$ cat src/rtl/alu_arb.sv
// alu_arb: two-requester front end for a single shared combinational ALU.
// A request is accepted in IDLE, its operands drive the ALU for one EXEC
// cycle, and the captured result is offered back in RESP until the granted
// requester takes it. Ties alternate based on the last grant.
// Optional feature: define ALU_ARB_STATS_EN to add per-requester accept
// counters grant_cnt0 / grant_cnt1 (CNT_W bits each, wrapping).
module alu_arb #(
  parameter int CNT_W = 8
) (
  input  logic             clk,
  input  logic             rst,
  input  logic [1:0]       req_valid,
  output logic [1:0]       req_ready,
  input  logic [3:0]       req0_a,
  input  logic [3:0]       req0_b,
  input  logic [2:0]       req0_op,
  input  logic [3:0]       req1_a,
  input  logic [3:0]       req1_b,
  input  logic [2:0]       req1_op,
  output logic [3:0]       alu_a,
  output logic [3:0]       alu_b,
  output logic [2:0]       alu_ctrl,
  input  logic [3:0]       alu_res,
  input  logic             alu_car,
  input  logic             alu_of,
  output logic [1:0]       rsp_valid,
  input  logic [1:0]       rsp_ready,
  output logic [3:0]       rsp_res,
  output logic             rsp_car,
  output logic             rsp_of
`ifdef ALU_ARB_STATS_EN
  ,
  output logic [CNT_W-1:0] grant_cnt0,
  output logic [CNT_W-1:0] grant_cnt1
`endif
);

  typedef enum logic [1:0] {IDLE, EXEC, RESP} state_t;

  state_t      state;
  logic        last_grant;
  logic        gnt_p0;
  logic [3:0]  a_p0;
  logic [3:0]  b_p0;
  logic [2:0]  op_p0;
  logic [3:0]  res_p1;
  logic        car_p1;
  logic        of_p1;
  logic [1:0]  vld_p1;
  logic [1:0]  ready;
  logic        acc;
  logic        acc_idx;

  // Arbitration: only in IDLE; on a tie the requester not granted last wins.
  always_comb begin
    ready = 2'b00;
    if (state == IDLE) begin
      case (req_valid)
        2'b01:   ready = 2'b01;
        2'b10:   ready = 2'b10;
        2'b11:   ready = last_grant ? 2'b01 : 2'b10;
        default: ready = 2'b00;
      endcase
    end
  end

  assign req_ready = ready;
  assign acc       = |(req_valid & ready);
  assign acc_idx   = ready[1];

  assign alu_a     = a_p0;
  assign alu_b     = b_p0;
  assign alu_ctrl  = op_p0;
  assign rsp_valid = vld_p1;
  assign rsp_res   = res_p1;
  assign rsp_car   = car_p1;
  assign rsp_of    = of_p1;

  // Control FSM with operand capture (stage p0) and result capture (stage p1).
  always_ff @(posedge clk) begin
    if (rst) begin
      state      <= IDLE;
      last_grant <= 1'b1;
      gnt_p0     <= 1'b0;
      a_p0       <= '0;
      b_p0       <= '0;
      op_p0      <= '0;
      res_p1     <= '0;
      car_p1     <= 1'b0;
      of_p1      <= 1'b0;
      vld_p1     <= 2'b00;
    end else begin
      case (state)
        // p0: latch the winner's operands; they feed the ALU during EXEC
        IDLE: begin
          if (acc) begin
            a_p0       <= acc_idx ? req1_a  : req0_a;
            b_p0       <= acc_idx ? req1_b  : req0_b;
            op_p0      <= acc_idx ? req1_op : req0_op;
            gnt_p0     <= acc_idx;
            last_grant <= acc_idx;
            state      <= EXEC;
          end
        end
        // p1: capture the ALU outputs untouched and flag the owner
        EXEC: begin
          res_p1 <= alu_res;
          car_p1 <= alu_car;
          of_p1  <= alu_of;
          vld_p1 <= gnt_p0 ? 2'b10 : 2'b01;
          state  <= RESP;
        end
        RESP: begin
          if (rsp_ready[gnt_p0]) begin
            vld_p1 <= 2'b00;
            state  <= IDLE;
          end
        end
        default: state <= IDLE;
      endcase
    end
  end

`ifdef ALU_ARB_STATS_EN
  // Per-requester accept counters, wrapping at 2^CNT_W.
  always_ff @(posedge clk) begin
    if (rst) begin
      grant_cnt0 <= '0;
      grant_cnt1 <= '0;
    end else if (acc) begin
      if (acc_idx) grant_cnt1 <= grant_cnt1 + {{(CNT_W-1){1'b0}}, 1'b1};
      else         grant_cnt0 <= grant_cnt0 + {{(CNT_W-1){1'b0}}, 1'b1};
    end
  end
`else
  logic unused_cnt_w;
  assign unused_cnt_w = (CNT_W > 0);
`endif

endmodule
$ cat config.mk
export PLATFORM = ihp-sg13g2
export DESIGN_NAME = alu_arb
export DESIGN_NICKNAME = d
export VERILOG_FILES = /design/src/rtl/alu_arb.sv
export SDC_FILE = /design/constraint.sdc
export NUM_CORES = 1
export LEC_CHECK = 0
export BUFFER_PORTS_ARGS = -buffer_cell sg13g2_buf_2
export CORE_ASPECT_RATIO = 1.1
export CORE_MARGIN = 25
export CORE_UTILIZATION = 30
export DETAILED_ROUTE_END_ITERATION = 8
export HOLD_SLACK_MARGIN = 0.06
export PLACE_DENSITY = 0.52
export SLEW_MARGIN = 15
export SYNTH_ARGS = -nofsm -noshare
export SYNTH_HDL_FRONTEND = slang
export SYNTH_SLANG_ARGS = --single-unit
export TNS_END_PERCENT = 10
$ cat constraint.sdc
create_clock -name clk -period 2.38 [get_ports clk]
set_input_delay 0 -clock clk [delete_from_list [all_inputs] [get_ports clk]]
set_output_delay 0 -clock clk [all_outputs]
set_load 0.1 [all_outputs]
==> results.cfg, run 1 <==
[placed_design]
portBuffers = 54
dp_slack_ps = 1050
dp_hpwl_um = 4300
gp_congestion = 0.548

[drt]
dr_total_vias = 1156
metal3WireLength_um = 2250
wl_per_cell_um = 23.4
via_per_inst = 4.94
drc = 0
wl_metal4_um = 24
ant_nets = 0
drtIter0Drc = 53
drt_wl_total_um = 5480
drtPass1Iterations = 4
wl_metal2_um = 3210

[timing]
hold_viol = 0
setup_tns_ps = 0
drv_fanout = 0
relSlewSlack_pct = 85.5
finalWorstSetupSlack_ps = 667
setup_violations = 0
final_max_slew_viol_count = 0
max_clock_freq_ghz = 0.584
finalCriticalPeriod_ps = 1710
hold_ws_ps = 132
fin_worst_skew_ps = 5.66
timing.final.crit_share_pct = 72.0
rsz0062_at_grt = false
tightestPinTransition_ps = 364

[synthesis]
synth_area_leader_cell = dfrbpq_1
seq_area_frac_synth_pct = 56.2
synth_top_area_share_pct = 56.2
syn_area_um2 = 2000
netlist_top_cells_count = nand2_1 (28), dfrbpq_1 (23), a21oi_1 (19), inv_1 (14), a221oi_1 (13)
synth.most_common_cell = nand2_1
ys_seq_elements = 23
yosys-top-cells-area = dfrbpq_1 (56%), nand2_1 (10%), a221oi_1 (9.4%)
syn-instance-count = 122
synth_warnings = 1
syn_area_per_cell_um2 = 16.4
yosys.cell_types.count = 18
synth-main-ff-cell = dfrbpq_1

[clock_network]
cts-buffers-inserted = 5
htreeDepth = 2
cts_sinks = 23
cts-root-buf = buf_4
insertion_delay_ps = 200
clock_path_buffers = 2
postCtsResizedCells = 0
clkTransAtPathRegs_ps = 50
cts_tree = done

[final_layout]
drive_gt1_share_pct = 26.1
fin_nets = 269
fillers = 395
syn2layout_area_growth_pct = 59.9
multi_input_area_um2 = 720
regArea_um2 = 1130
n_antenna_cell = 0
utilization_pct = 49.9

[job]
maxCapViolCount = 0

[floorplanning]
ios = 55
chipWidth_um = 128
tap_cells = 0
dieArea_um2 = 17400
start_util_pct = 31.2
core_area_um2 = 6430
die_height_um = 136
rows = 22

[setup_path]
crit_type = register to register
cp_max_fo = 8
cp_data_arrival_time_ps = 1800
start_kind = register
cp_data_required_time_ps = 2460
end_kind = register

[power]
ir_drop_mv = 2.36
p_leak_nw = 219
p_total_mw = 1.17
power_density_nw_per_um2 = 365

[global_routing]
overflow = 0
antenna_found_initial = 0
grt_pass1_vias = 1255
grt_max_degree = 9
grt.total_usage_pct = 4.58
grt_pass1_wl_um = 8330

[status]
status = completed

[hold_path]
hold_class = input port to register
==> cell type report <==
| type | count | area share (%) |
|---|---|---|
| Tie cell | 23 | 5.21 |
| Timing Repair Buffer | 91 | 32.1 |
| Sequential cell | 23 | 35.1 |
| Clock buffer | 5 | 2.26 |
| Multi-Input combinational cell | 76 | 22.5 |
| Clock inverter | 1 | 0.170 |
| Inverter | 15 | 2.60 |
==> registers in the layout (all words and copies together), names as in the netlist, 2 cells and up <==
register   count
alu_a          4
alu_b          4
alu_ctrl       3
rsp_res        4
rsp_valid      2
state          2
==> cell usage in the layout (no fill, tap or decap), drive strengths merged <==
cell type / instances
a21oi: 19
a221oi: 13
and2: 1
buf: 66
dfrbpq: 23
dlygate4sd3: 30
inv: 16
mux2: 1
nand2: 28
nand2b: 3
nand3: 3
nor2: 2
nor2b: 1
nor4: 1
o21ai: 4
tiehi: 23
==> power by group <==
group | internal [mW] | switching, mW
clock network | 0.0788 | 0.0889
logic | 0.127 | 0.263
registers | 0.589 | 0.0220
total | 0.795 | 0.374
==> metal layers <==
layer | GRT usage, % | up-vias | share of wire (%)
Metal1 | - | 640 | -
Metal2 | 12.3 | 511 | 58
Metal3 | 6.65 | 5 | 41
Metal4 | 0 | 0 | 0.44
Metal5 | 0 | - | 0
==> cell families (layout without fill, tap and decap cells) <==
group / count (synthesis) / after routing / share of synthesized area (%)
and+or+nand+nor: 39 / 39 / 15.2
AOI/OAI and AO/OA: 36 / 36 / 19.8
buffers and inverters: 22 / 112 / 7.51
other: 1 / 23 / 0.362
muxes: 1 / 1 / 0.905
DFF: 23 / 23 / 56.2
==> per-stage QoR <==
stage               instances  area, um^2
finish                    234        3210
global route              234        3210
CTS                       234        3210
detailed placement        198        2640
global placement          198        2640
floorplan                 144        2160
==> worst max-delay path, cell delays in order (launching register included) <==
cell and delay (ps):
dfrbpq_1 240, nor2_2 120, nand3_1 260, inv_2 120
buf_1 190, a21oi_1 110, a221oi_1 150, dlygate4sd3_1 400
==> final timing paths <==
| path | from | to | slack, ps | cells after the start |
|---|---|---|---|---|
| setup / recovery | state[0] | alu_ctrl[0] | 670 | 7 |
| hold / removal | rsp_ready[1] | state[1] | 130 | 4 |
| setup reg to reg | state[0] | alu_ctrl[0] | 670 | 7 |
| hold reg to reg | rsp_res[3] | rsp_res[3] | 300 | 2 |
==> repair_timing <==
action / 4_1_cts / 5_1_grt
hold buffers: 30 / 0
setup buffers: 0 / 0
endpoints found under the hold margin: 19 / 0
Power figures use the tool's default switching activity.
==> inputs of run 2 (changes only) <==
Clock period 2.38 ns to 1.6 ns, I/O delays scaled along.
==> run 2 against run 1 <==
Total power is 48% higher; clock skew grew 0.73 ps; critical path depth up 1; clock-buffer cell count stayed put; global-route usage is 0.24 points lower; clock power increased by 47%; critical path type is now input port to register; largest power group unchanged; highest routed layer unchanged.
==> results.cfg, run 2 (synthesis results as in run 1) <==
[status]
status = completed

[timing]
fin_worst_skew_ps = 6.39
rsz0062_at_grt = false
setup_tns_ps = 0
hold_viol = 0
setup_violations = 0
final_max_slew_viol_count = 0
tightestPinTransition_ps = 359
drv_fanout = 0
finalCriticalPeriod_ps = 1490
max_clock_freq_ghz = 0.673
timing.final.crit_share_pct = 92.8
relSlewSlack_pct = 85.7

[global_routing]
grt_max_degree = 9
grt.total_usage_pct = 4.34
metal4_usage_pct = 0.110
use_metal3_pct = 6.42
gr-usage-metal2_pct = 11.4
grt_pass1_wl_um = 7830
grt_pass1_vias = 1195
overflow = 0
antenna_found_initial = 0
grt-busiest-layer = Metal2

[clock_network]
htreeDepth = 2
cts-root-buf = buf_4
clkTransAtPathRegs_ps = 50
cts_sinks = 23
insertion_delay_ps = 200
cts-buffers-inserted = 5
clock_path_buffers = 2
cts_setup_buffers = 0
cts_tree = done

[setup_path]
r2r_slack_ps = 140
cp_data_arrival_time_ps = 1560
crit_end = alu_a[2]
cp_num_cells = 8
reg2reg_from = state[1]
slowest_delay_ps = 410
crit_type = input port to register
end_kind = register
critPathTopFamily = buffers and inverters
worst_path_max_delay_cell = dlygate4sd3_1
start_kind = input port
cp_data_required_time_ps = 1680
path_cells = dlygate4sd3_1 > buf_2 > o21ai_1 > buf_2 > buf_2 > a21oi_1 > a221oi_1 > dlygate4sd3_1
cp_max_fo = 8
critical_path_buf_inv_count = 5
reg2reg_depth = 7
critPathMostFrequentCell = buf_2
cp-startpoint = req_valid[1]
reg2reg_to = alu_a[2]

[power]
p_leak_nw = 219
ir_drop_mv = 3.27
power_density_nw_per_um2 = 542
p_total_mw = 1.73

[floorplanning]
die_height_um = 136
core_area_um2 = 6430
ios = 55
tap_cells = 0
rows = 22
chipWidth_um = 128
start_util_pct = 31.2
dieArea_um2 = 17400

[final_layout]
fin_nets = 269
syn2layout_area_growth_pct = 59.7
final_cell_mix = buf_2 (57), dlygate4sd3_1 (29), nand2_1 (28), dfrbpq_1 (23), tiehi (23)
n_antenna_cell = 0
stdcell_area_um2 = 3200
post_layout_nonfiller_instances = 234
final_common_cell = buf_2
drive_gt1_share_pct = 27.4

[drt]
drtPass1Iterations = 4
dr_total_vias = 1150
ant_nets = 0
drc = 0
via_per_inst = 4.91
drtIter0Drc = 74
wl_per_cell_um = 22.5
drt_wl_total_um = 5260

[job]
maxCapViolCount = 0

[placed_design]
portBuffers = 54
dp_hpwl_um = 4180
placed_area_um2 = 2650
gp_congestion = 0.553
dp_cells = 199

[hold_path]
hold_class = input port to register
run 2: through the flow:
stage               worst slack (ps)  util [%]  hold slack [ps]
floorplan                        575         -              106
global placement                 502      41.2              170
detailed placement               472      41.2              177
CTS                             92.9      49.7              105
global route                    3.80      49.8              133
finish                           115      49.8              116
run 2: per-layer routing:
metal,part of all wire (%),wire length [um]
Metal3,41,2140
Metal4,2.9,153
Metal2,56,2970
Metal5,0,0
run 2: repair_timing:
action                     in CTS  in global routing
resized for setup               0                  3
hold endpoints to repair       18                  0
hold buffers                   29                  0
setup endpoints to repair       0                  6
run 2: how the worst min path moves through the flow:
stage	startpoint	end	slack [ps]	cells past startpoint
3_5_place_dp	alu_res[3]	rsp_res[3]	180	3
3_3_place_gp	alu_res[2]	rsp_res[2]	170	3
4_1_cts	req_valid[0]	last_grant	100	4
5_1_grt	req_valid[0]	last_grant	130	4
6_report	req_valid[0]	last_grant	120	4
2_1_floorplan	alu_car	rsp_car	110	2
run 2: power breakdown:
group	internal, mW	total (mW)	switching [mW]
clock	0.117	0.247	0.130
sequential	0.877	0.910	0.0328
combinational	0.191	0.578	0.387
run 2: layout make-up:
class | count | area [um^2]
inverters | 15 | 83.5
flip-flops and latches | 23 | 1130
tie cells | 23 | 167
fillers | 398 | 3220
multi-input cells | 76 | 720
repair buffers | 91 | 1030
clock buffers | 5 | 72.6
clock inverters | 1 | 5.44
run 2: worst reg2reg max path, stage delays in order, from the launching register on:
cell and delay, ps:
dfrbpq_1 240, nor2_2 120, nand3_1 140, inv_2 90, buf_2 140, a21oi_1 80
a221oi_1 150, dlygate4sd3_1 410
==> inputs of run 3 (changes only) <==
Settings changed: ABC_AREA set to 1, CORE_MARGIN 25 to unset, PLACE_DENSITY 0.52 to 0.51.
==> run 3 against run 2 <==
Critical path depth is 3 lower; synthesized area is 18% higher; final cell count is 16% higher; clock-buffer cell count stayed put; setup slack better by 290 ps; sequential power is 2.6% lower; critical endpoint is now req_ready[1].
==> results.cfg, run 3 <==
[floorplanning]
die_height_um = 128
chipWidth_um = 120
rows = 24
start_util_pct = 30.9
dieArea_um2 = 15400
tap_cells = 0
core_area_um2 = 7660
ios = 55

[synthesis]
synth_top_area_share_pct = 47.5
synth_warnings = 1
ys_seq_elements = 23
seq_area_frac_synth_pct = 47.5
netlist_top_cells_count = nand2_1 (53), dfrbpq_1 (23), inv_1 (23), nand3_1 (14), a21oi_1 (11)
yosys.cell_types.count = 17
yosys-top-cells-area = dfrbpq_1 (48%), nand2_1 (16%), nand3_1 (5.4%)
synth.most_common_cell = nand2_1
syn-instance-count = 171
syn_area_per_cell_um2 = 13.9
synth-main-ff-cell = dfrbpq_1
syn_area_um2 = 2370
synth_area_leader_cell = dfrbpq_1

[drt]
via_per_inst = 4.45
wl_metal2_um = 2970
drtPass1Iterations = 4
drc = 0
wl_metal4_um = 34
metal3WireLength_um = 1970
drt_wl_total_um = 4970
ant_nets = 0
wl_per_cell_um = 18.3
dr_total_vias = 1210
drtIter0Drc = 38

[setup_path]
reg2reg_depth = 8
r2r_slack_ps = 410
cp_max_fo = 8
end_kind = primary output
cp_data_arrival_time_ps = 1190
reg2reg_from = state[1]
crit_type = register to primary output
reg2reg_to = alu_a[2]
cp_data_required_time_ps = 1600
start_kind = register

[timing]
setup_violations = 0
setup_tns_ps = 0
drv_fanout = 0
hold_ws_ps = 64.9
tightestPinTransition_ps = 243
max_clock_freq_ghz = 0.840
hold_viol = 0
final_max_slew_viol_count = 0
timing.final.crit_share_pct = 74.4
fin_worst_skew_ps = 2.33
finalCriticalPeriod_ps = 1190
rsz0062_at_grt = false
relSlewSlack_pct = 90.3

[final_layout]
n_antenna_cell = 0
final_common_cell = buf_2
fin_nets = 307
drive_gt1_share_pct = 27.6
final_cell_mix = buf_2 (54), nand2_1 (53), inv_1 (24), dfrbpq_1 (23), tiehi (23)
syn2layout_area_growth_pct = 39.8

[clock_network]
insertion_delay_ps = 190
cts-root-buf = buf_4
cts_tree = done
clkTransAtPathRegs_ps = 50
htreeDepth = 2
cts_sinks = 23
clock_path_buffers = 2
cts_setup_buffers = 0
cts-buffers-inserted = 5

[power]
p_leak_nw = 283
power_density_nw_per_um2 = 500
ir_drop_mv = 2.00

[job]
maxCapViolCount = 0

[global_routing]
antenna_found_initial = 0
grt_max_degree = 9
grt_pass1_wl_um = 7570
overflow = 0
grt_pass1_vias = 1269
grt.total_usage_pct = 4.48

[hold_path]
hold_depth = 4
hold_class = input port to register
min_to = alu_ctrl[1]
worstHoldStart = req1_op[1]

[placed_design]
portBuffers = 54
dp_hpwl_um = 4000
gp_congestion = 0.489

[status]
status = completed
==> run 3: kinds of logic (layout without fill, tap and decap cells) <==
family	Yosys count	after routing	share of synthesized area (%)
AOI/OAI and AO/OA	18	18	6.89
buffers and inverters	33	112	11.3
other	1	23	0.306
DFF	23	23	47.5
and+or+nand+nor	96	96	33.9
==> run 3: how the worst max path moves through the flow <==
| stage | start | slack, ps | endpoint |
|---|---|---|---|
| finish | state[1] | 410 | req_ready[1] |
| floorplan | state[1] | 750 | alu_a[1] |
| detailed placement | state[1] | 410 | alu_a[2] |
| CTS | state[1] | 370 | req_ready[1] |
| global placement | state[1] | 450 | alu_b[1] |
| global route | state[1] | 280 | req_ready[1] |
==> run 3: power by group <==
part	switching, mW	total (mW)	internal (mW)
clock network	0.131	0.249	0.117
registers	0.0221	0.886	0.864
logic	0.369	0.522	0.152
==> run 3: final cells by class <==
cell class                      instances  area (um^2)
Clock buffer                            5         72.6
Multi-Input combinational cell        114          967
Fill cell                             518         4350
Timing Repair Buffer                   82          838
Inverter                               24          136
Sequential cell                        23         1130
Tie cell                               23          167
Clock inverter                          1         5.44
==> run 3: what timing repair did <==
item	4_1_cts	5_1_grt
hold buffers	16	0
resized for setup	0	0
endpoints found under the hold margin	19	0
==> run 3: layer usage <==
metal	GRT usage [%]	part of all wire [%]	vias up
Metal5	0	0	-
Metal4	0	0.68	0
Metal3	6.98	40	8
Metal2	11.5	60	483
Metal1	-	-	719
==> run 3: metrics by stage <==
stage | utilization (%) | total power, mW | instance area [um^2] | worst slack, ps | std cells
floorplan | - | 1.30 | 2530 | 747 | 193
global placement | 38.8 | 1.40 | 2970 | 450 | 250
detailed placement | 38.8 | 1.40 | 2970 | 414 | 250
CTS | 43.2 | 1.68 | 3310 | 370 | 272
global route | 43.2 | 1.73 | 3310 | 284 | 272
finish | 43.2 | 1.66 | 3310 | 409 | 272
==> run 3: worst max-delay path, stage by stage, from the launching register on <==
cell	delay, ps
dfrbpq_1	200
nor2_2	70
nand3_1	220
inv_4	80
buf_1	160
buf_2	260
